Note: the PDK is modified. The flow below ran on IHP SG13G2 with a modified .lib file, in which the cells' delays, pin capacitances and power were randomly rescaled. The results are therefore not those of the original IHP SG13G2. The other PDK files (.lef, .gds, wire RC) are unchanged.

===== src/rtl/merger_readout_ctrl.sv =====
// Per-event readout sequencer behind a 4-input merger tree: RUN window, flush, per-input counts.
// Optional key-order checker is built when MERGER_READOUT_ORDER_CHECK_EN is defined.
module merger_readout_ctrl #(
  parameter int DATA_WIDTH = 12,
  parameter int ACTIVE_MSB = 11,
  parameter int ACTIVE_LSB = 6,
  parameter int MAX_CYCLES = 100,
  parameter int DRAIN_IDLE = 4,
  parameter int CNT_WIDTH  = 7
) (
  input  logic                      i_clk,
  input  logic                      i_reset,
  input  logic                      i_en,
  input  logic                      i_start,
  input  logic [DATA_WIDTH-1:0]     i_merge_data,
  input  logic [1:0]                i_merge_index,
  input  logic                      i_merge_valid,
  output logic                      o_merge_read,
  input  logic                      i_out_full,
  output logic [DATA_WIDTH-1:0]     o_out_data,
  output logic [1:0]                o_out_index,
  output logic                      o_out_valid,
  output logic                      o_busy,
  output logic                      o_done,
  output logic                      o_truncated,
  output logic                      o_missed_start,
  output logic [4*CNT_WIDTH-1:0]    o_cnt_bus,
  output logic                      o_order_err
);

  localparam int IDLE_W = $clog2(DRAIN_IDLE + 1);
  localparam logic [CNT_WIDTH-1:0] LAST_CYC  = CNT_WIDTH'(MAX_CYCLES - 1);
  localparam logic [IDLE_W-1:0]    LAST_IDLE = IDLE_W'(DRAIN_IDLE - 1);
  localparam logic [CNT_WIDTH-1:0] CNT_MAX   = '1;

  if (MAX_CYCLES < 2 || MAX_CYCLES > 2**CNT_WIDTH || DRAIN_IDLE < 3 ||
      ACTIVE_MSB >= DATA_WIDTH || ACTIVE_LSB > ACTIVE_MSB) begin : g_param_chk
    $error("merger_readout_ctrl: illegal parameter combination");
  end

  typedef enum logic [1:0] {S_IDLE, S_RUN, S_FLUSH, S_DONE} state_t;

  state_t                          r_state, w_state_nxt;
  logic [CNT_WIDTH-1:0]            r_cyc_cnt;
  logic [IDLE_W-1:0]               r_idle_cnt;
  logic [3:0][CNT_WIDTH-1:0]       r_cnt;
  logic [DATA_WIDTH-1:0]           r_out_data;
  logic [1:0]                      r_out_index;
  logic                            r_out_valid, r_truncated, r_missed_start;
  logic                            w_merge_read, w_start_ok, w_begin, w_fwd, w_discard;

  always_comb begin
    w_state_nxt  = r_state;
    w_merge_read = 1'b0;
    w_begin      = 1'b0;
    w_start_ok   = i_en & i_start;
    case (r_state)
      S_IDLE: begin
        if (w_start_ok) begin
          w_state_nxt = S_RUN;
          w_begin     = 1'b1;
        end
      end
      S_RUN: begin
        w_merge_read = i_en & ~i_out_full;
        if (r_cyc_cnt == LAST_CYC) w_state_nxt = S_FLUSH;
      end
      S_FLUSH: begin
        // Drain ignores back-pressure: residual words are dropped, never forwarded.
        w_merge_read = i_en;
        if (!i_merge_valid && r_idle_cnt == LAST_IDLE) w_state_nxt = S_DONE;
      end
      S_DONE: begin
        w_begin     = w_start_ok;
        w_state_nxt = w_start_ok ? S_RUN : S_IDLE;
      end
      default: w_state_nxt = S_IDLE;
    endcase
  end

  assign w_fwd     = (r_state == S_RUN) & w_merge_read & i_merge_valid;
  assign w_discard = (r_state == S_FLUSH) & i_en & i_merge_valid;

  always_ff @(posedge i_clk or negedge i_reset) begin
    if (!i_reset) begin
      r_state        <= S_IDLE;
      r_cyc_cnt      <= '0;
      r_idle_cnt     <= '0;
      r_cnt          <= '0;
      r_out_data     <= '0;
      r_out_index    <= '0;
      r_out_valid    <= 1'b0;
      r_truncated    <= 1'b0;
      r_missed_start <= 1'b0;
    end else if (i_en) begin
      r_state     <= w_state_nxt;
      r_out_valid <= w_fwd;
      if (w_fwd) begin
        r_out_data  <= i_merge_data;
        r_out_index <= i_merge_index;
      end
      r_cyc_cnt  <= (r_state == S_RUN) ? r_cyc_cnt + 1'b1 : '0;
      r_idle_cnt <= (r_state == S_FLUSH && !i_merge_valid) ? r_idle_cnt + 1'b1 : '0;
      if (w_begin) begin
        r_cnt       <= '0;
        r_truncated <= 1'b0;
      end else begin
        if (w_fwd && r_cnt[i_merge_index] != CNT_MAX)
          r_cnt[i_merge_index] <= r_cnt[i_merge_index] + 1'b1;
        if (w_discard) r_truncated <= 1'b1;
      end
      if (w_start_ok && (r_state == S_RUN || r_state == S_FLUSH)) r_missed_start <= 1'b1;
    end
  end

`ifdef MERGER_READOUT_ORDER_CHECK_EN
  localparam int KEY_W = ACTIVE_MSB - ACTIVE_LSB + 1;
  logic [KEY_W-1:0] r_key;
  logic             r_key_vld, r_order_err;
  logic [KEY_W-1:0] w_key;

  assign w_key = i_merge_data[ACTIVE_MSB:ACTIVE_LSB];

  // First forwarded word of an event only seeds the reference key.
  always_ff @(posedge i_clk or negedge i_reset) begin
    if (!i_reset) begin
      r_key       <= '0;
      r_key_vld   <= 1'b0;
      r_order_err <= 1'b0;
    end else if (i_en) begin
      if (w_begin) begin
        r_key_vld <= 1'b0;
      end else if (w_fwd) begin
        r_key     <= w_key;
        r_key_vld <= 1'b1;
        if (r_key_vld && w_key < r_key) r_order_err <= 1'b1;
      end
    end
  end
  assign o_order_err = r_order_err;
`else
  assign o_order_err = 1'b0;
`endif

  assign o_merge_read   = w_merge_read;
  assign o_out_data     = r_out_data;
  assign o_out_index    = r_out_index;
  assign o_out_valid    = r_out_valid & i_en;
  assign o_busy         = (r_state == S_RUN) | (r_state == S_FLUSH);
  assign o_done         = (r_state == S_DONE) & i_en;
  assign o_truncated    = r_truncated;
  assign o_missed_start = r_missed_start;
  assign o_cnt_bus      = r_cnt;

endmodule


===== config.mk =====
export PLATFORM = ihp-sg13g2
export DESIGN_NAME = merger_readout_ctrl
export DESIGN_NICKNAME = d
export VERILOG_FILES = /design/src/rtl/merger_readout_ctrl.sv
export SDC_FILE = /design/constraint.sdc
export NUM_CORES = 1
export LEC_CHECK = 0
export ABC_AREA = 1
export BUFFER_PORTS_ARGS = -buffer_cell sg13g2_buf_2
export CAP_MARGIN = 15
export CORE_AREA = 22 22 155 158
export CTS_BUF_LIST = sg13g2_buf_16
export DETAILED_ROUTE_END_ITERATION = 8
export DIE_AREA = 0 0 177 180
export HOLD_SLACK_MARGIN = 0.12
export LIB_FILES = /design/modified/sg13g2_stdcell_typ_1p20V_25C.lib
export PLACE_DENSITY_LB_ADDON = 0.3
export SYNTH_ARGS = -nofsm -noshare
export SYNTH_HDL_FRONTEND = slang
export SYNTH_SLANG_ARGS = --single-unit

===== constraint.sdc =====
create_clock -name i_clk -period 1.8 [get_ports i_clk]
set_input_delay 0.54 -clock i_clk [delete_from_list [all_inputs] [get_ports i_clk]]
set_output_delay 0.54 -clock i_clk [all_outputs]
set_load 0.05 [all_outputs]

===== ihp-sg13g2_excerpts/config.mk =====
# Excerpt of ihp-sg13g2/config.mk
# The design's config.mk overrides what is set with ?=.
export DONT_USE_CELLS += \
sg13g2_lgcp_1 \
sg13g2_sighold \
sg13g2_slgcp_1 \
sg13g2_dfrbp_2
export IO_PLACER_V ?= Metal2
export IO_PLACER_H ?= Metal3
export CORE_MARGIN ?= 17.5
export PLACE_DENSITY ?= 0.65
export MIN_ROUTING_LAYER    ?= Metal2
export MAX_ROUTING_LAYER    ?= Metal5

===== ihp-sg13g2_excerpts/tech.lef =====
# Excerpt of ihp-sg13g2/lef/sg13g2_tech.lef
LAYER Metal2
  TYPE ROUTING ;
  DIRECTION VERTICAL ;
  PITCH 0.48 ;
  WIDTH 0.20 ;
END Metal2
LAYER Metal3
  TYPE ROUTING ;
  DIRECTION HORIZONTAL ;
  PITCH 0.42 ;
  WIDTH 0.20 ;
END Metal3
LAYER Metal4
  TYPE ROUTING ;
  DIRECTION VERTICAL ;
  PITCH 0.48 ;
  WIDTH 0.20 ;
END Metal4
LAYER Metal5
  TYPE ROUTING ;
  DIRECTION HORIZONTAL ;
  PITCH 0.42 ;
  WIDTH 0.20 ;
END Metal5
# Excerpt of ihp-sg13g2/lef/sg13g2_stdcell.lef
SITE CoreSite
  CLASS CORE ;
  SIZE 0.48 BY 3.78 ;
END CoreSite

===== ihp-sg13g2_excerpts/setRC.tcl =====
# Excerpt of ihp-sg13g2/setRC.tcl
# kohm/um and pF/um, for estimates until the routed wires are extracted.
set_layer_rc -layer Metal2 -resistance 2.53519E-03 -capacitance 1.69121E-04
set_layer_rc -layer Metal3 -resistance 1.54329E-03 -capacitance 1.82832E-04
set_layer_rc -layer Metal4 -resistance 6.31424E-04 -capacitance 1.66454E-04
set_layer_rc -layer Metal5 -resistance 6.84051E-04 -capacitance 8.57431E-05
set_wire_rc -signal -resistance 2.07259E-03 -capacitance 1.73072E-04
set_wire_rc -clock -resistance 2.48603E-03 -capacitance 1.44812E-04

===== ihp-sg13g2_excerpts/modified/cells.lib =====
/* Modified .lib (not the original IHP SG13G2 values) */
/* Excerpt of the modified library that the flow read. It holds, for a selection of cell families,
   the type with the most instances after synthesis of run 1. It also covers part of the worst setup
   path after layout of run 1. Some of that path's arcs have their delay table, with only the index
   points near the path's slews and loads. Where several tables fit an arc's edges, the slowest sets
   its delay; tables that set no delay on this path are left out. Further tables are examples, with
   their first few index points only. Other cells, attributes and tables are omitted. */
/* /design/modified/sg13g2_stdcell_typ_1p20V_25C.lib (modified) */
library (sg13g2_stdcell_typ_1p20V_25C) {
  delay_model : table_lookup;
  capacitive_load_unit (1,pf);
  leakage_power_unit : "1pW";
  time_unit : "1ns";
  voltage_unit : "1V";
  nom_voltage : 1.2;
  power_lut_template (POWER_7x7ds1) {
    variable_1 : input_transition_time;
    variable_2 : total_output_net_capacitance;
  }
  lu_table_template (TIMING_DELAY_7x7ds1) {
    variable_1 : input_net_transition;
    variable_2 : total_output_net_capacitance;
  }
  power_lut_template (passive_POWER_7x1ds1) {
    variable_1 : input_transition_time;
  }
  cell (sg13g2_a21oi_1) {
    area : 9.072;
    cell_leakage_power : 95.0159;
    pin (Y) {
      direction : "output";
      function : "!((A1*A2)+B1)";
    }
    pin (A1) {
      direction : "input";
      capacitance : 0.00322489;
    }
    pin (A2) {
      direction : "input";
      capacitance : 0.00326295;
    }
    pin (B1) {
      direction : "input";
      capacitance : 0.00307977;
    }
  }
  cell (sg13g2_a22oi_1) {
    area : 10.8486;
    pin (Y) {
      direction : "output";
      function : "!((A1*A2)+(B1*B2))";
      timing () {
        related_pin : "A1";
        timing_sense : negative_unate;
        timing_type : combinational;
        when : "(A2 * B1)";
        cell_fall (TIMING_DELAY_7x7ds1) {
          index_1 ("0.0966, 0.174, 0.3294");
          index_2 ("0.001, 0.0234, 0.039");
          values ( \
            "0.0806514, 0.192612, 0.261084", \
            "0.102255, 0.232266, 0.304186", \
            "0.132674, 0.295546, 0.379068" \
          );
        }
      }
    }
    pin (A1) {
      direction : "input";
      capacitance : 0.00332086;
    }
    pin (A2) {
      direction : "input";
      capacitance : 0.00331239;
    }
    pin (B1) {
      direction : "input";
      capacitance : 0.00325052;
    }
    pin (B2) {
      direction : "input";
      capacitance : 0.00322647;
    }
  }
  cell (sg13g2_and2_1) {
    area : 9.072;
    cell_leakage_power : 56.4201;
    pin (X) {
      direction : "output";
      function : "(A*B)";
      timing () {
        related_pin : "A";
        timing_sense : positive_unate;
        timing_type : combinational;
        cell_rise (TIMING_DELAY_7x7ds1) {
          index_1 ("0.0186, 0.0966, 0.174");
          index_2 ("0.001, 0.0234, 0.039");
          values ( \
            "0.0755791, 0.153993, 0.203815", \
            "0.112275, 0.191799, 0.241534", \
            "0.136357, 0.216822, 0.266815" \
          );
        }
      }
    }
    pin (A) {
      direction : "input";
      capacitance : 0.00249171;
    }
    pin (B) {
      direction : "input";
      capacitance : 0.0024854;
    }
  }
  cell (sg13g2_buf_1) {
    area : 7.2576;
    pin (X) {
      direction : "output";
      function : "A";
      timing () {
        related_pin : "A";
        timing_sense : positive_unate;
        timing_type : combinational;
        cell_rise (TIMING_DELAY_7x7ds1) {
          index_1 ("0.0186, 0.0966");
          index_2 ("0.0234, 0.039");
          values ( \
            "0.134919, 0.185902", \
            "0.174597, 0.225664" \
          );
        }
      }
    }
    pin (A) {
      direction : "input";
      capacitance : 0.00201442;
    }
  }
  cell (sg13g2_buf_8) {
    area : 23.5872;
    cell_leakage_power : 540.298;
    pin (X) {
      direction : "output";
      function : "A";
    }
    pin (A) {
      direction : "input";
      capacitance : 0.00762354;
    }
  }
  cell (sg13g2_dfrbpq_1) {
    area : 48.9888;
    cell_leakage_power : 265.468;
    pin (Q) {
      direction : "output";
      function : "IQ";
      timing () {
        related_pin : "CLK";
        timing_sense : non_unate;
        timing_type : rising_edge;
        cell_rise (TIMING_DELAY_7x7ds1) {
          index_1 ("0.0186, 0.0966, 0.174");
          index_2 ("0.001, 0.0234");
          values ( \
            "0.15006, 0.212694", \
            "0.186128, 0.249314", \
            "0.21077, 0.27384" \
          );
        }
      }
    }
    pin (CLK) {
      direction : "input";
      capacitance : 0.00221574;
      internal_power () {
        rise_power (passive_POWER_7x1ds1) {
          index_1 ("0.0186, 0.0966, 0.174");
          values ( \
            "0.0133666, 0.0128992, 0.0129311" \
          );
        }
      }
    }
    pin (D) {
      direction : "input";
      capacitance : 0.0011357;
    }
    pin (RESET_B) {
      direction : "input";
      capacitance : 0.00406933;
    }
    ff (IQ,IQN) {
      clear : "RESET_B'";
      clocked_on : "CLK";
      next_state : "D";
    }
  }
  cell (sg13g2_inv_1) {
    area : 5.4432;
    cell_leakage_power : 25.2013;
    pin (Y) {
      direction : "output";
      function : "!(A)";
    }
    pin (A) {
      direction : "input";
      capacitance : 0.00220794;
    }
  }
  cell (sg13g2_inv_8) {
    area : 18.144;
    pin (Y) {
      direction : "output";
      function : "!(A)";
      timing () {
        related_pin : "A";
        timing_sense : negative_unate;
        timing_type : combinational;
        cell_fall (TIMING_DELAY_7x7ds1) {
          index_1 ("0.0186, 0.0966");
          index_2 ("0.001, 0.1872, 0.312");
          values ( \
            "0.0232682, 0.105579, 0.156433", \
            "0.0453838, 0.172114, 0.227642" \
          );
        }
      }
    }
    pin (A) {
      direction : "input";
      capacitance : 0.017287;
    }
  }
  cell (sg13g2_mux2_1) {
    area : 18.144;
    cell_leakage_power : 206.925;
    pin (X) {
      direction : "output";
      function : "(!S*A0)+(S*A1)";
      timing () {
        related_pin : "A0";
        timing_sense : positive_unate;
        timing_type : combinational;
        cell_rise (TIMING_DELAY_7x7ds1) {
          index_1 ("0.0186, 0.0966");
          index_2 ("0.001, 0.0234, 0.039");
          values ( \
            "0.0692086, 0.131073, 0.169959", \
            "0.100319, 0.162475, 0.201445" \
          );
        }
      }
      internal_power () {
        related_pin : "S";
        rise_power (POWER_7x7ds1) {
          index_1 ("0.0186, 0.0966, 0.174");
          index_2 ("0.001, 0.0234");
          values ( \
            "0.0103475, 0.0107814", \
            "0.0102434, 0.0106553", \
            "0.0102078, 0.010539" \
          );
        }
      }
    }
    pin (A0) {
      direction : "input";
      capacitance : 0.00241908;
    }
    pin (A1) {
      direction : "input";
      capacitance : 0.00250961;
    }
    pin (S) {
      direction : "input";
      capacitance : 0.00439377;
    }
  }
  cell (sg13g2_nand2_1) {
    area : 7.2576;
    cell_leakage_power : 41.4353;
    pin (Y) {
      direction : "output";
      function : "!(A*B)";
      internal_power () {
        related_pin : "B";
        rise_power (POWER_7x7ds1) {
          index_1 ("0.0186, 0.0966, 0.174");
          index_2 ("0.001, 0.0234");
          values ( \
            "0.00199488, 0.00214576", \
            "0.00183887, 0.00200654", \
            "0.00195784, 0.00194348" \
          );
        }
      }
    }
    pin (A) {
      direction : "input";
      capacitance : 0.00271277;
    }
    pin (B) {
      direction : "input";
      capacitance : 0.00279943;
    }
  }
  cell (sg13g2_nand3_1) {
    area : 9.072;
    pin (Y) {
      direction : "output";
      function : "!(A*B*C)";
      timing () {
        related_pin : "A";
        timing_sense : negative_unate;
        timing_type : combinational;
        cell_rise (TIMING_DELAY_7x7ds1) {
          index_1 ("0.0186, 0.0966, 0.174, 0.3294");
          index_2 ("0.001, 0.0234");
          values ( \
            "0.0238253, 0.0831301", \
            "0.0458436, 0.123102", \
            "0.0567695, 0.154866", \
            "0.0711156, 0.204361" \
          );
        }
      }
    }
    pin (A) {
      direction : "input";
      capacitance : 0.00270698;
    }
    pin (B) {
      direction : "input";
      capacitance : 0.00282892;
    }
    pin (C) {
      direction : "input";
      capacitance : 0.00280042;
    }
  }
  cell (sg13g2_nor2_1) {
    area : 7.2576;
    cell_leakage_power : 48.9249;
    pin (Y) {
      direction : "output";
      function : "!(A+B)";
    }
    pin (A) {
      direction : "input";
      capacitance : 0.00316231;
    }
    pin (B) {
      direction : "input";
      capacitance : 0.00303582;
    }
  }
  cell (sg13g2_nor2_2) {
    area : 10.8864;
    pin (Y) {
      direction : "output";
      function : "!(A+B)";
      timing () {
        related_pin : "A";
        timing_sense : negative_unate;
        timing_type : combinational;
        cell_rise (TIMING_DELAY_7x7ds1) {
          index_1 ("0.0186, 0.0966, 0.174");
          index_2 ("0.001, 0.0234, 0.039");
          values ( \
            "0.0358491, 0.0966447, 0.13792", \
            "0.0570826, 0.124577, 0.166576", \
            "0.0678773, 0.146264, 0.190713" \
          );
        }
      }
    }
    pin (A) {
      direction : "input";
      capacitance : 0.00603545;
    }
    pin (B) {
      direction : "input";
      capacitance : 0.00582849;
    }
  }
  cell (sg13g2_o21ai_1) {
    area : 9.072;
    cell_leakage_power : 54.4552;
    pin (Y) {
      direction : "output";
      function : "!((A1+A2)*B1)";
      timing () {
        related_pin : "A1";
        timing_sense : negative_unate;
        timing_type : combinational;
        cell_rise (TIMING_DELAY_7x7ds1) {
          index_1 ("0.0186, 0.0966, 0.174");
          index_2 ("0.001, 0.0234");
          values ( \
            "0.0782046, 0.261644", \
            "0.111558, 0.299557", \
            "0.133244, 0.332005" \
          );
        }
      }
    }
    pin (A1) {
      direction : "input";
      capacitance : 0.00262981;
    }
    pin (A2) {
      direction : "input";
      capacitance : 0.00260567;
    }
    pin (B1) {
      direction : "input";
      capacitance : 0.00250351;
    }
  }
  cell (sg13g2_or3_1) {
    area : 12.7008;
    cell_leakage_power : 81.6884;
    pin (X) {
      direction : "output";
      function : "(A+B+C)";
      timing () {
        related_pin : "A";
        timing_sense : positive_unate;
        timing_type : combinational;
        cell_rise (TIMING_DELAY_7x7ds1) {
          index_1 ("0.0186, 0.0966, 0.174");
          index_2 ("0.001, 0.0234");
          values ( \
            "0.0593919, 0.121621", \
            "0.0970066, 0.159599", \
            "0.12258, 0.186177" \
          );
        }
      }
    }
    pin (A) {
      direction : "input";
      capacitance : 0.00210133;
    }
    pin (B) {
      direction : "input";
      capacitance : 0.00204738;
    }
    pin (C) {
      direction : "input";
      capacitance : 0.00194649;
    }
  }
  cell (sg13g2_tielo) {
    area : 7.2576;
    cell_leakage_power : 43.386;
    pin (L_LO) {
      direction : "output";
      function : "0";
    }
  }
  cell (sg13g2_xnor2_1) {
    area : 14.5152;
    cell_leakage_power : 130.494;
    pin (Y) {
      direction : "output";
      function : "!(A^B)";
      timing () {
        related_pin : "A";
        timing_sense : non_unate;
        timing_type : combinational;
        cell_rise (TIMING_DELAY_7x7ds1) {
          index_1 ("0.0186, 0.0966");
          index_2 ("0.001, 0.0234");
          values ( \
            "0.0484125, 0.165909", \
            "0.0729246, 0.194539" \
          );
        }
      }
    }
    pin (A) {
      direction : "input";
      capacitance : 0.0062964;
    }
    pin (B) {
      direction : "input";
      capacitance : 0.00569891;
    }
  }
}

The following results are with the modified .lib, not the original.
---- Use of the excerpt's cells after synthesis of run 1 ----
instances and area
  library cell                   number  total area (µm²)
  nand2_1                        87      631.4
  dfrbpq_1                       57      2,792.4
  nand3_1                        40      362.9
  nor2_1                         17      123.4
  inv_1                          17      92.5
  mux2_1                         12      217.7
  a21oi_1                        9       81.6
  a22oi_1                        7       75.9
  o21ai_1                        7       63.5
  nor2_2                         6       65.3
  inv_8                          5       90.7
  buf_8                          4       94.3
  buf_1                          4       29.0
  xnor2_1                        3       43.5
  or3_1                          1       12.7
  and2_1                         1       9.1
  tielo                          1       7.3
  types not in the excerpt (12)  34      413.7
  total                          312     5,207.1

---- Worst setup path after layout of run 1, arc by arc ----
Loads are pin plus wire capacitance. Wire resistance can move a delay away from a plain table lookup.
launch
  kind .................................... input port to flip-flop
  arrival at the input port ............... 0.5400 ns
arcs
  library cell  timing arc  transitions   input wire delay (ns)  input transition (ns)  load capacitance (pF)  cell delay (ns)  arrival at the output (ns)
  buf_2         A to X      fall to fall  0.0001                 0.0002                 0.0403                 0.1224           0.6624
  nor2_2        A to Y      fall to rise  0.0007                 0.0859                 0.0184                 0.1058           0.7690
  buf_1         A to X      rise to rise  0.0002                 0.0878                 0.0258                 0.1780           0.9471
  a22oi_1       A1 to Y     rise to fall  0.0002                 0.1306                 0.0050                 0.1117           1.0590
  nand2_1       B to Y      fall to rise  0.0001                 0.0767                 0.0107                 0.0735           1.1326
  nor2b_2       B_N to Y    rise to rise  0.0001                 0.0596                 0.0058                 0.1026           1.2353
  nand3_1       A to Y      rise to fall  0.0000                 0.0526                 0.0174                 0.1470           1.3824
  nand3_1       A to Y      fall to rise  0.0002                 0.1526                 0.0133                 0.1042           1.4868
  buf_8         A to X      rise to rise  0.0001                 0.0827                 0.0366                 0.1181           1.6049
  inv_8         A to Y      rise to fall  0.0005                 0.0389                 0.0249                 0.0410           1.6464
  nand2_1       A to Y      fall to rise  0.0002                 0.0272                 0.0036                 0.0304           1.6770
  nand2_1       B to Y      rise to fall  0.0000                 0.0423                 0.0072                 0.0647           1.7417
end of the path
  arrival ................................. 1.7418 ns
  data required time ...................... 1.9238 ns
  slack ................................... 0.1820 ns

The following results are with the modified .lib, not the original.
==> results of run 1 <==
[critical path, stage by stage]
cell,delay (ns)
buf_2,0.12
nor2_2,0.11
buf_1,0.18
a22oi_1,0.11
nand2_1,0.07
nor2b_2,0.10
nand3_1,0.15
nand3_1,0.10
buf_8,0.12
inv_8,0.04
nand2_1,0.03
nand2_1,0.06
[cell usage after synthesis (6+ instances only)]
library cell	count	area share, %
dfrbpq_1	57	54
nor2_2	6	1.3
nand2_1	87	12
nor2b_1	9	1.6
inv_1	17	1.8
a21oi_1	9	1.6
a22oi_1	7	1.5
nor2_1	17	2.4
nand3_1	40	7.0
nor3_1	7	1.2
mux2_1	12	4.2
o21ai_1	7	1.2
[power breakdown]
part           switching, mW  internal (mW)
Clock                  0.438           1.86
Combinational          0.617          0.356
Sequential            0.0919           2.50
[through the flow]
stage,cells,worst slack [ns],hold WS (ns)
final,436,0.182,0.277
after global placement,412,-0.0218,0.267
after global routing,436,0.0684,0.296
after detailed placement,412,-0.0523,0.270
after floorplan,312,0.152,0.255
after CTS,436,0.168,0.282
[registers in the layout, indices dropped and copies added (netlist names), 2 cells and up]
signal and count:
r_state 2, o_out_index 2, o_out_data 12, r_idle_cnt 3, r_cyc_cnt 7, o_cnt_bus 28
[worst paths after layout]
kind,cells after the start,end,start,slack (ns)
worst min register to register,1,o_missed_start,o_missed_start,0.28
worst min-delay path,1,o_missed_start,o_missed_start,0.28
max in group asynchronous,3,o_cnt_bus[0],i_reset,0.77
min in group asynchronous,1,r_out_valid,i_reset,0.55
worst max register to register,8,o_out_data[6],r_state[0],0.46
worst max-delay path,12,o_cnt_bus[16],i_merge_index[1],0.18
[cell families after synthesis]
| logic type | share of synthesized area [%] |
|---|---|
| other | 0.139 |
| AND/OR/NAND/NOR | 27.4 |
| AO/OA/AOI/OAI | 4.73 |
| multiplexers | 4.18 |
| XOR/XNOR | 1.67 |
| flip-flops | 53.6 |
| buffers and inverters | 8.22 |
[cell usage in the layout, fill, tap and decap left out]
cell type / synthesis / routed
buf_1: 4 / 35
o21ai_1: 7 / 7
xnor2_1: 3 / 3
xor2_1: 3 / 3
nand2b_1: 1 / 1
inv_1: 17 / 24
mux2_1: 12 / 12
or3_1: 1 / 1
dfrbpq_1: 57 / 57
tielo: 1 / 1
inv_2: 3 / 3
nor4_1: 1 / 1
nand2_2: 3 / 3
nand3_1: 40 / 40
a22oi_1: 7 / 7
inv_8: 5 / 5
buf_2: 1 / 72
nor2b_1: 9 / 9
a21o_1: 2 / 2
and2_1: 1 / 1
nor2_2: 6 / 6
nand3b_1: 1 / 1
a21oi_1: 9 / 9
buf_16: 2 / 17
nor2b_2: 1 / 1
nand2_1: 87 / 87
buf_8: 4 / 4
nor3_1: 7 / 7
nor2_1: 17 / 17
[final cells by class]
type / instances / area share (%)
Clock buffer: 17 / 11.3
Inverter: 25 / 3.02
Timing Repair Buffer: 111 / 14.7
Tie cell: 1 / 0.107
Multi-Input combinational cell: 218 / 29.1
Sequential cell: 57 / 41.1
Clock inverter: 7 / 0.561
[metal layers]
layer,GRT usage [%],up-vias
Metal2,11.9,1088
Metal4,0,2
Metal5,0,-
Metal3,8.64,23
Metal1,-,1309
==> flow_summary.ini, run 1 <==
[cts]
cts_hold_buf = 0
cts_resized = 0
cts_buffer_depth = 2
clock_latency_ns = 0.24
cts_setup_buffers = 0
clock-sinks = 57
numCtsBuffers = 17
htreeDepth = 4
cts_tree = done
clkTransAtPathRegs_ns = 0.03
clockRootBuffer = buf_16

[sta]
setup_viol = 0
finalHoldViolCount = 0
maxSlewHeadroom_pct = 90.5
finalCritPeriodShare_pct = 89.9
worst_clock_skew_ns = 0.00485
rsz0062_at_grt = false
slew_violations = 0
drv_fanout = 1
max_slew.worst_pin.slew_ns = 0.239
final.min_clock_period_ns = 1.62
finalSetupTns_ns = 0
fmax_ghz = 0.618

[final_layout]
drive_gt1_share_pct = 25.5
diodes = 0
nFillCells = 1114
area_growth_pct = 30.5
multi_input_area_um2 = 1980
design_area_um2 = 6790
seqCellArea_um2 = 2790
fin_util_pct = 38.8
fin_nets = 451

[routing]
dr_wl_metal4_um = 126
maxUsedRoutingLayer = Metal5
first_pass_iters = 4
dr_wl_metal3_um = 5480
drtAntennaViolNets = 0
drc_errors = 0
vias = 2422
first_iter_violations = 97
via_per_inst = 5.56
wl_metal2_um = 5840
wl_um = 11500
wl_per_cell_um = 26.3

[min_path]
hold_class = reg -> reg

[floorplanning]
rows = 35
die_area_um2 = 31900
die_h_um = 180
start_util_pct = 29.7
well_tap_count = 0
io-pin-count = 69
core_area_um2 = 17500
dieWidth_um = 177

[power]
p_leak_nw = 527
ir_drop_v = 0.00904
finalPower_mw = 5.86
power_per_cell_area_nw_per_um2 = 863

[logic_synthesis]
avgSynthCellArea_um2 = 16.7
ys_warn_count = 1
ys_ff_latch = 57
synth_nets = 332
synth_area_um2 = 5210
synth_top_flop_cell = dfrbpq_1
synth_cells = 312
synth.distinct_cells = 29
ys_seq_area_share_pct = 53.6

[run_status]
status = finished with violations
violations = max-fanout violations

[place]
portBuffers = 67
post_dp_cell_area_um2 = 5990
hpwlAfterDp_um = 9170
globalplace.congestion = 0.517

[worst_setup_path]
cp_max_fo = 6
worstPathArrival_ns = 1.74
worst-setup-path-type = in -> reg
crit_path_end_kind = flip-flop
cp_data_required_time_ns = 1.92
startpoint_type = input port

[grt]
grt.total_usage_pct = 5.07
globalRouteOverflowTotal = 0
first_global_vias = 2683
grt_pass1_wl_um = 17700
grt_max_degree = 17
antenna_found_initial = 0

[run]
maxCapViolCount = 0
No activity file was read; power rests on OpenSTA's default activity.
==> run 2: changes to the inputs <==
--- a/config.mk
+++ b/config.mk
@@ -8,10 +8,10 @@
 export ABC_AREA = 1
 export BUFFER_PORTS_ARGS = -buffer_cell sg13g2_buf_2
 export CAP_MARGIN = 15
-export CORE_AREA = 22 22 155 158
+export CORE_AREA = 24 24 157 160
 export CTS_BUF_LIST = sg13g2_buf_16
 export DETAILED_ROUTE_END_ITERATION = 8
-export DIE_AREA = 0 0 177 180
+export DIE_AREA = 0 0 181 184
 export HOLD_SLACK_MARGIN = 0.12
 export LIB_FILES = /design/modified/sg13g2_stdcell_typ_1p20V_25C.lib
 export PLACE_DENSITY_LB_ADDON = 0.3
The following results are with the modified .lib, not the original.
==> run 2 against run 1 <==
  * The flow still finishes with violations (max-fanout violations)
  * Fmax is 0.18% lower
  * First-iteration DRC count is 16% lower
  * Cell area is 0.27% higher
  * Via count is 0.37% lower
  * Worst setup slack worse by 0.0030 ns
  * Hold slack worse by 0.00050 ns
  * Non-clock buffer count is 2 lower
  * Clock power hardly changed
  * Global-route usage is 0.056 points lower
  * Sequential cell count stayed put
  * Clock skew hardly changed
  * Final cell count is 0.46% lower
  * Critical path type is now in -> out
  * Critical endpoint is now o_done
  * Largest power group unchanged
==> flow_summary.ini, run 2 (synthesis gave the netlist of run 1 again) <==
[run_status]
status = finished with violations
violations = max-fanout violations

[sta]
slew_violations = 0
finalHoldViolCount = 0
setup_viol = 0
setup_slack_ns = 0.179
finalSetupTns_ns = 0
max_slew.worst_pin.slew_ns = 0.239
whs_ns = 0.276
fmax_ghz = 0.617
maxSlewHeadroom_pct = 90.5
worst_clock_skew_ns = 0.00444
drv_fanout = 1
final.min_clock_period_ns = 1.62
rsz0062_at_grt = false
finalCritPeriodShare_pct = 90.1

[cts]
cts_resized = 0
htreeDepth = 4
clockRootBuffer = buf_16
numCtsBuffers = 17
clock_latency_ns = 0.24
cts_tree = done
cts_buffer_depth = 2
clock-sinks = 57
clkTransAtPathRegs_ns = 0.03
cts_setup_buffers = 0
cts_hold_buf = 0

[final_layout]
final_cell_mix = 87 x nand2_1, 72 x buf_2, 57 x dfrbpq_1
diodes = 0
seqCellArea_um2 = 2790
largest_reg_flops = 28
fin_util_pct = 38.7
area_growth_pct = 30.8
nFillCells = 1114
multi_input_area_um2 = 1980
fin_nets = 449
stdcell_count = 434
drive_gt1_share_pct = 26.0
design_area_um2 = 6810
final_common_cell = nand2_1

[min_path]
min_from = r_idle_cnt[2]
hold_class = reg -> reg
holdPathEnd = r_idle_cnt[2]
hold_depth = 2

[run]
maxCapViolCount = 0

[floorplanning]
dieWidth_um = 181
core_area_um2 = 17600
die_area_um2 = 33300
start_util_pct = 29.6
io-pin-count = 69
well_tap_count = 0
rows = 35
die_h_um = 184

[routing]
wl_metal2_um = 5940
wl_per_cell_um = 26.5
dr_wl_metal4_um = 67
via_per_inst = 5.56
first_iter_violations = 81
vias = 2413
dr_wl_metal3_um = 5510
drc_errors = 0
wl_um = 11500
drtAntennaViolNets = 0
first_pass_iters = 4

[place]
post_dp_cell_area_um2 = 6000
dp_worst_setup_slack_ns = -0.0269
hpwlAfterDp_um = 9260
globalplace.congestion = 0.539
placed_cells = 410
portBuffers = 67

[worst_setup_path]
cp_slowest_cell = buf_2
path_common_cell = buf_2
reg2reg_to = o_out_index[0]
cp_data_required_time_ns = 1.26
reg2reg_from = r_state[0]
worstPathArrival_ns = 1.08
crit_path_end_kind = output port
path_cells = buf_2 -> inv_1 -> nor2_1 -> buf_2
r2r_cells = 8
startpoint_type = input port
reg2reg_setup_slack_ns = 0.41
cp_max_fo = 8
max_stage_delay_ns = 0.18
worst-setup-path-type = in -> out

[grt]
grt_max_degree = 17
globalRouteOverflowTotal = 0
first_global_vias = 2666
grt_pass1_wl_um = 18300
grt.total_usage_pct = 5.01
antenna_found_initial = 0

[power]
finalPower_mw = 5.88
power_per_cell_area_nw_per_um2 = 863
p_leak_nw = 529
ir_drop_v = 0.00734
==> run 2: cell types whose count changed in the layout (fill, tap and decap cells not counted), sizes merged <==
| cell | delta |
|---|---|
| buf | -2 |
==> run 2: worst max-delay path: cells and delay by family <==
family,cells,cell delay (ns)
buffers and inverters,3,0.46
AND/OR/NAND/NOR,1,0.08
==> run 2: metal layers <==
metal	share of wire, %	track usage, %
Metal2	52	12.1
Metal4	0.58	0
Metal3	48	8.35
Metal5	0	0
==> run 2: power by group <==
part / switching [mW] / internal, mW
Sequential: 0.0912 / 2.50
Clock: 0.434 / 1.86
Combinational: 0.622 / 0.367
Total: 1.15 / 4.73
==> run 2: worst max-delay path by stage <==
stage	from	endpoint	slack (ns)	depth (start not counted)
floorplan	i_merge_index[1]	o_cnt_bus[22]	0.15	14
detailed placement	i_merge_index[1]	o_cnt_bus[6]	-0.03	13
global placement	i_merge_index[1]	o_cnt_bus[13]	-0.02	13
CTS	i_en	o_out_valid	0.16	5
finish	i_en	o_done	0.18	4
global route	r_state[0]	o_merge_read	0.07	5
==> run 2: final cells by class <==
class,count,share of cell area (%)
clock buffers,17,11.3
clock inverters,7,0.559
inverters,25,3.01
multi-input cells,218,29.1
flip-flops and latches,57,41.0
tie cells,1,0.107
repair buffers,109,15.0
==> run 3: changes to the inputs <==
--- a/config.mk
+++ b/config.mk
@@ -14,7 +14,8 @@
 export DIE_AREA = 0 0 181 184
 export HOLD_SLACK_MARGIN = 0.12
 export LIB_FILES = /design/modified/sg13g2_stdcell_typ_1p20V_25C.lib
-export PLACE_DENSITY_LB_ADDON = 0.3
+export PLACE_DENSITY = 0.49
+export RECOVER_POWER = 25
 export SYNTH_ARGS = -nofsm -noshare
 export SYNTH_HDL_FRONTEND = slang
 export SYNTH_SLANG_ARGS = --single-unit
The following results are with the modified .lib, not the original.
==> run 3 against run 2 <==
  * Global-route usage decreased by 0.11 points
  * The flow still finishes with violations (max-fanout violations)
  * Largest cell class unchanged
  * Worst setup slack got worse by 0.065 ns
  * Die area unchanged
==> flow_summary.ini, run 3 (synthesis gave the netlist of run 1 again) <==
[run_status]
status = finished with violations
violations = max-fanout violations

[sta]
maxSlewHeadroom_pct = 89.7
final.min_clock_period_ns = 1.69
finalSetupTns_ns = 0
finalCritPeriodShare_pct = 93.7
worst_clock_skew_ns = 0.00346
rsz0062_at_grt = false
drv_fanout = 1
setup_slack_ns = 0.114
setup_viol = 0
max_slew.worst_pin.slew_ns = 0.259
finalHoldViolCount = 0
fmax_ghz = 0.593
slew_violations = 0

[grt]
first_global_vias = 2661
grt_pass1_wl_um = 18100
grt.total_usage_pct = 4.90
antenna_found_initial = 0
globalRouteOverflowTotal = 0
grt_max_degree = 17

[worst_setup_path]
startpoint_type = input port
max_stage_delay_ns = 0.22
crit_buf_inv = 2
worstPathArrival_ns = 1.15
cp_slowest_cell = buf_2
cp_max_fo = 6
crit_family = buffers and inverters
crit_path_end_kind = output port
path_cells = buf_1 -> nand2_1 -> o21ai_1 -> buf_2
r2r_cells = 11
cp_data_required_time_ns = 1.26
worst-setup-path-type = in -> out
cp.depth = 4

[floorplanning]
well_tap_count = 0
die_area_um2 = 33300
io-pin-count = 69
rows = 35
start_util_pct = 29.6
dieWidth_um = 181
core_area_um2 = 17600
die_h_um = 184

[cts]
clock-sinks = 57
cts_tree = done
cts_hold_buf = 0
numCtsBuffers = 17
cts_buffer_depth = 2
clockRootBuffer = buf_16
clock_latency_ns = 0.24
htreeDepth = 4
clkTransAtPathRegs_ns = 0.03

[routing]
dr_wl_metal4_um = 79
wl_um = 11700
via_per_inst = 5.71
wl_per_cell_um = 26.7
first_pass_iters = 4
first_iter_violations = 120
vias = 2506
drc_errors = 0
drtAntennaViolNets = 0
wl_metal2_um = 6170
dr_wl_metal3_um = 5500

[place]
portBuffers = 67
dp_worst_setup_slack_ns = -0.140
hpwlAfterDp_um = 9330
globalplace.congestion = 0.534

[final_layout]
nFillCells = 1114
diodes = 0
final_cell_mix = 87 x nand2_1, 68 x buf_2, 57 x dfrbpq_1
final_common_cell = nand2_1
area_growth_pct = 31.8
fin_util_pct = 39.0
drive_gt1_share_pct = 25.3
fin_nets = 454
seqCellArea_um2 = 2790
multi_input_area_um2 = 1980
largest_reg_flops = 28

[power]
power_per_cell_area_nw_per_um2 = 858
p_leak_nw = 528
ir_drop_v = 0.0131

[min_path]
hold_depth = 2
hold_class = reg -> reg

[run]
maxCapViolCount = 0
[run 3: cell count changes in the layout (fill, tap and decap cells not counted)]
| cell | delta |
|---|---|
| buf_1 | +7 |
| buf_8 | +1 |
| buf_2 | -4 |
| buf_4 | +1 |
[run 3: worst reg2reg max path: stages (launching register included)]
cell	delay (ns)
dfrbpq_1	0.22
inv_1	0.10
nor2_1	0.10
nand2_1	0.10
nor2_1	0.07
nand2_1	0.07
inv_2	0.11
nand3_1	0.15
buf_8	0.14
inv_8	0.05
nand2_1	0.05
nand2_1	0.04
[run 3: stage by stage]
stage	area (um2)	std cells	power (mW)	hold WS, ns
6_report	6870	439	5.89	0.280
5_1_grt	6870	439	6.08	0.299
4_1_cts	6850	437	5.94	0.281
3_5_place_dp	6040	413	3.62	0.273
3_3_place_gp	6040	413	3.62	0.270
2_1_floorplan	5210	312	3.25	0.255
[run 3: final cells by class]
type | count | share of cell area (%)
Multi-Input combinational cell | 218 | 28.8
Tie cell | 1 | 0.106
Timing Repair Buffer | 114 | 15.6
Sequential cell | 57 | 40.7
Clock inverter | 7 | 0.555
Inverter | 25 | 2.99
Clock buffer | 17 | 11.2
[run 3: per-layer routing]
metal   GRT usage (%)  share of wire (%)  vias up
Metal2           12.0                 53     1158
Metal3           8.07                 47       27
Metal1              -                  -     1321
Metal5              0                  0        -
Metal4              0               0.67        0
[run 3: timing repair]
item                       4_1_cts  5_1_grt
setup buffers                    0        2
setup endpoints to repair        0       24
gates resized for setup          0        1
[run 3: final timing paths]
check | from | end | slack (ns)
max | i_en | o_merge_read | 0.11
min | o_out_index[1] | o_out_index[1] | 0.28
max reg2reg | r_state[0] | o_cnt_bus[9] | 0.48
min reg2reg | o_out_index[1] | o_out_index[1] | 0.28
max in group asynchronous | i_reset | o_cnt_bus[22] | 0.58
min in group asynchronous | i_reset | o_cnt_bus[10] | 0.66
[run 3: power by group]
part	internal (mW)	switching, mW
Sequential	2.50	0.0934
Combinational	0.372	0.624
Clock	1.86	0.442
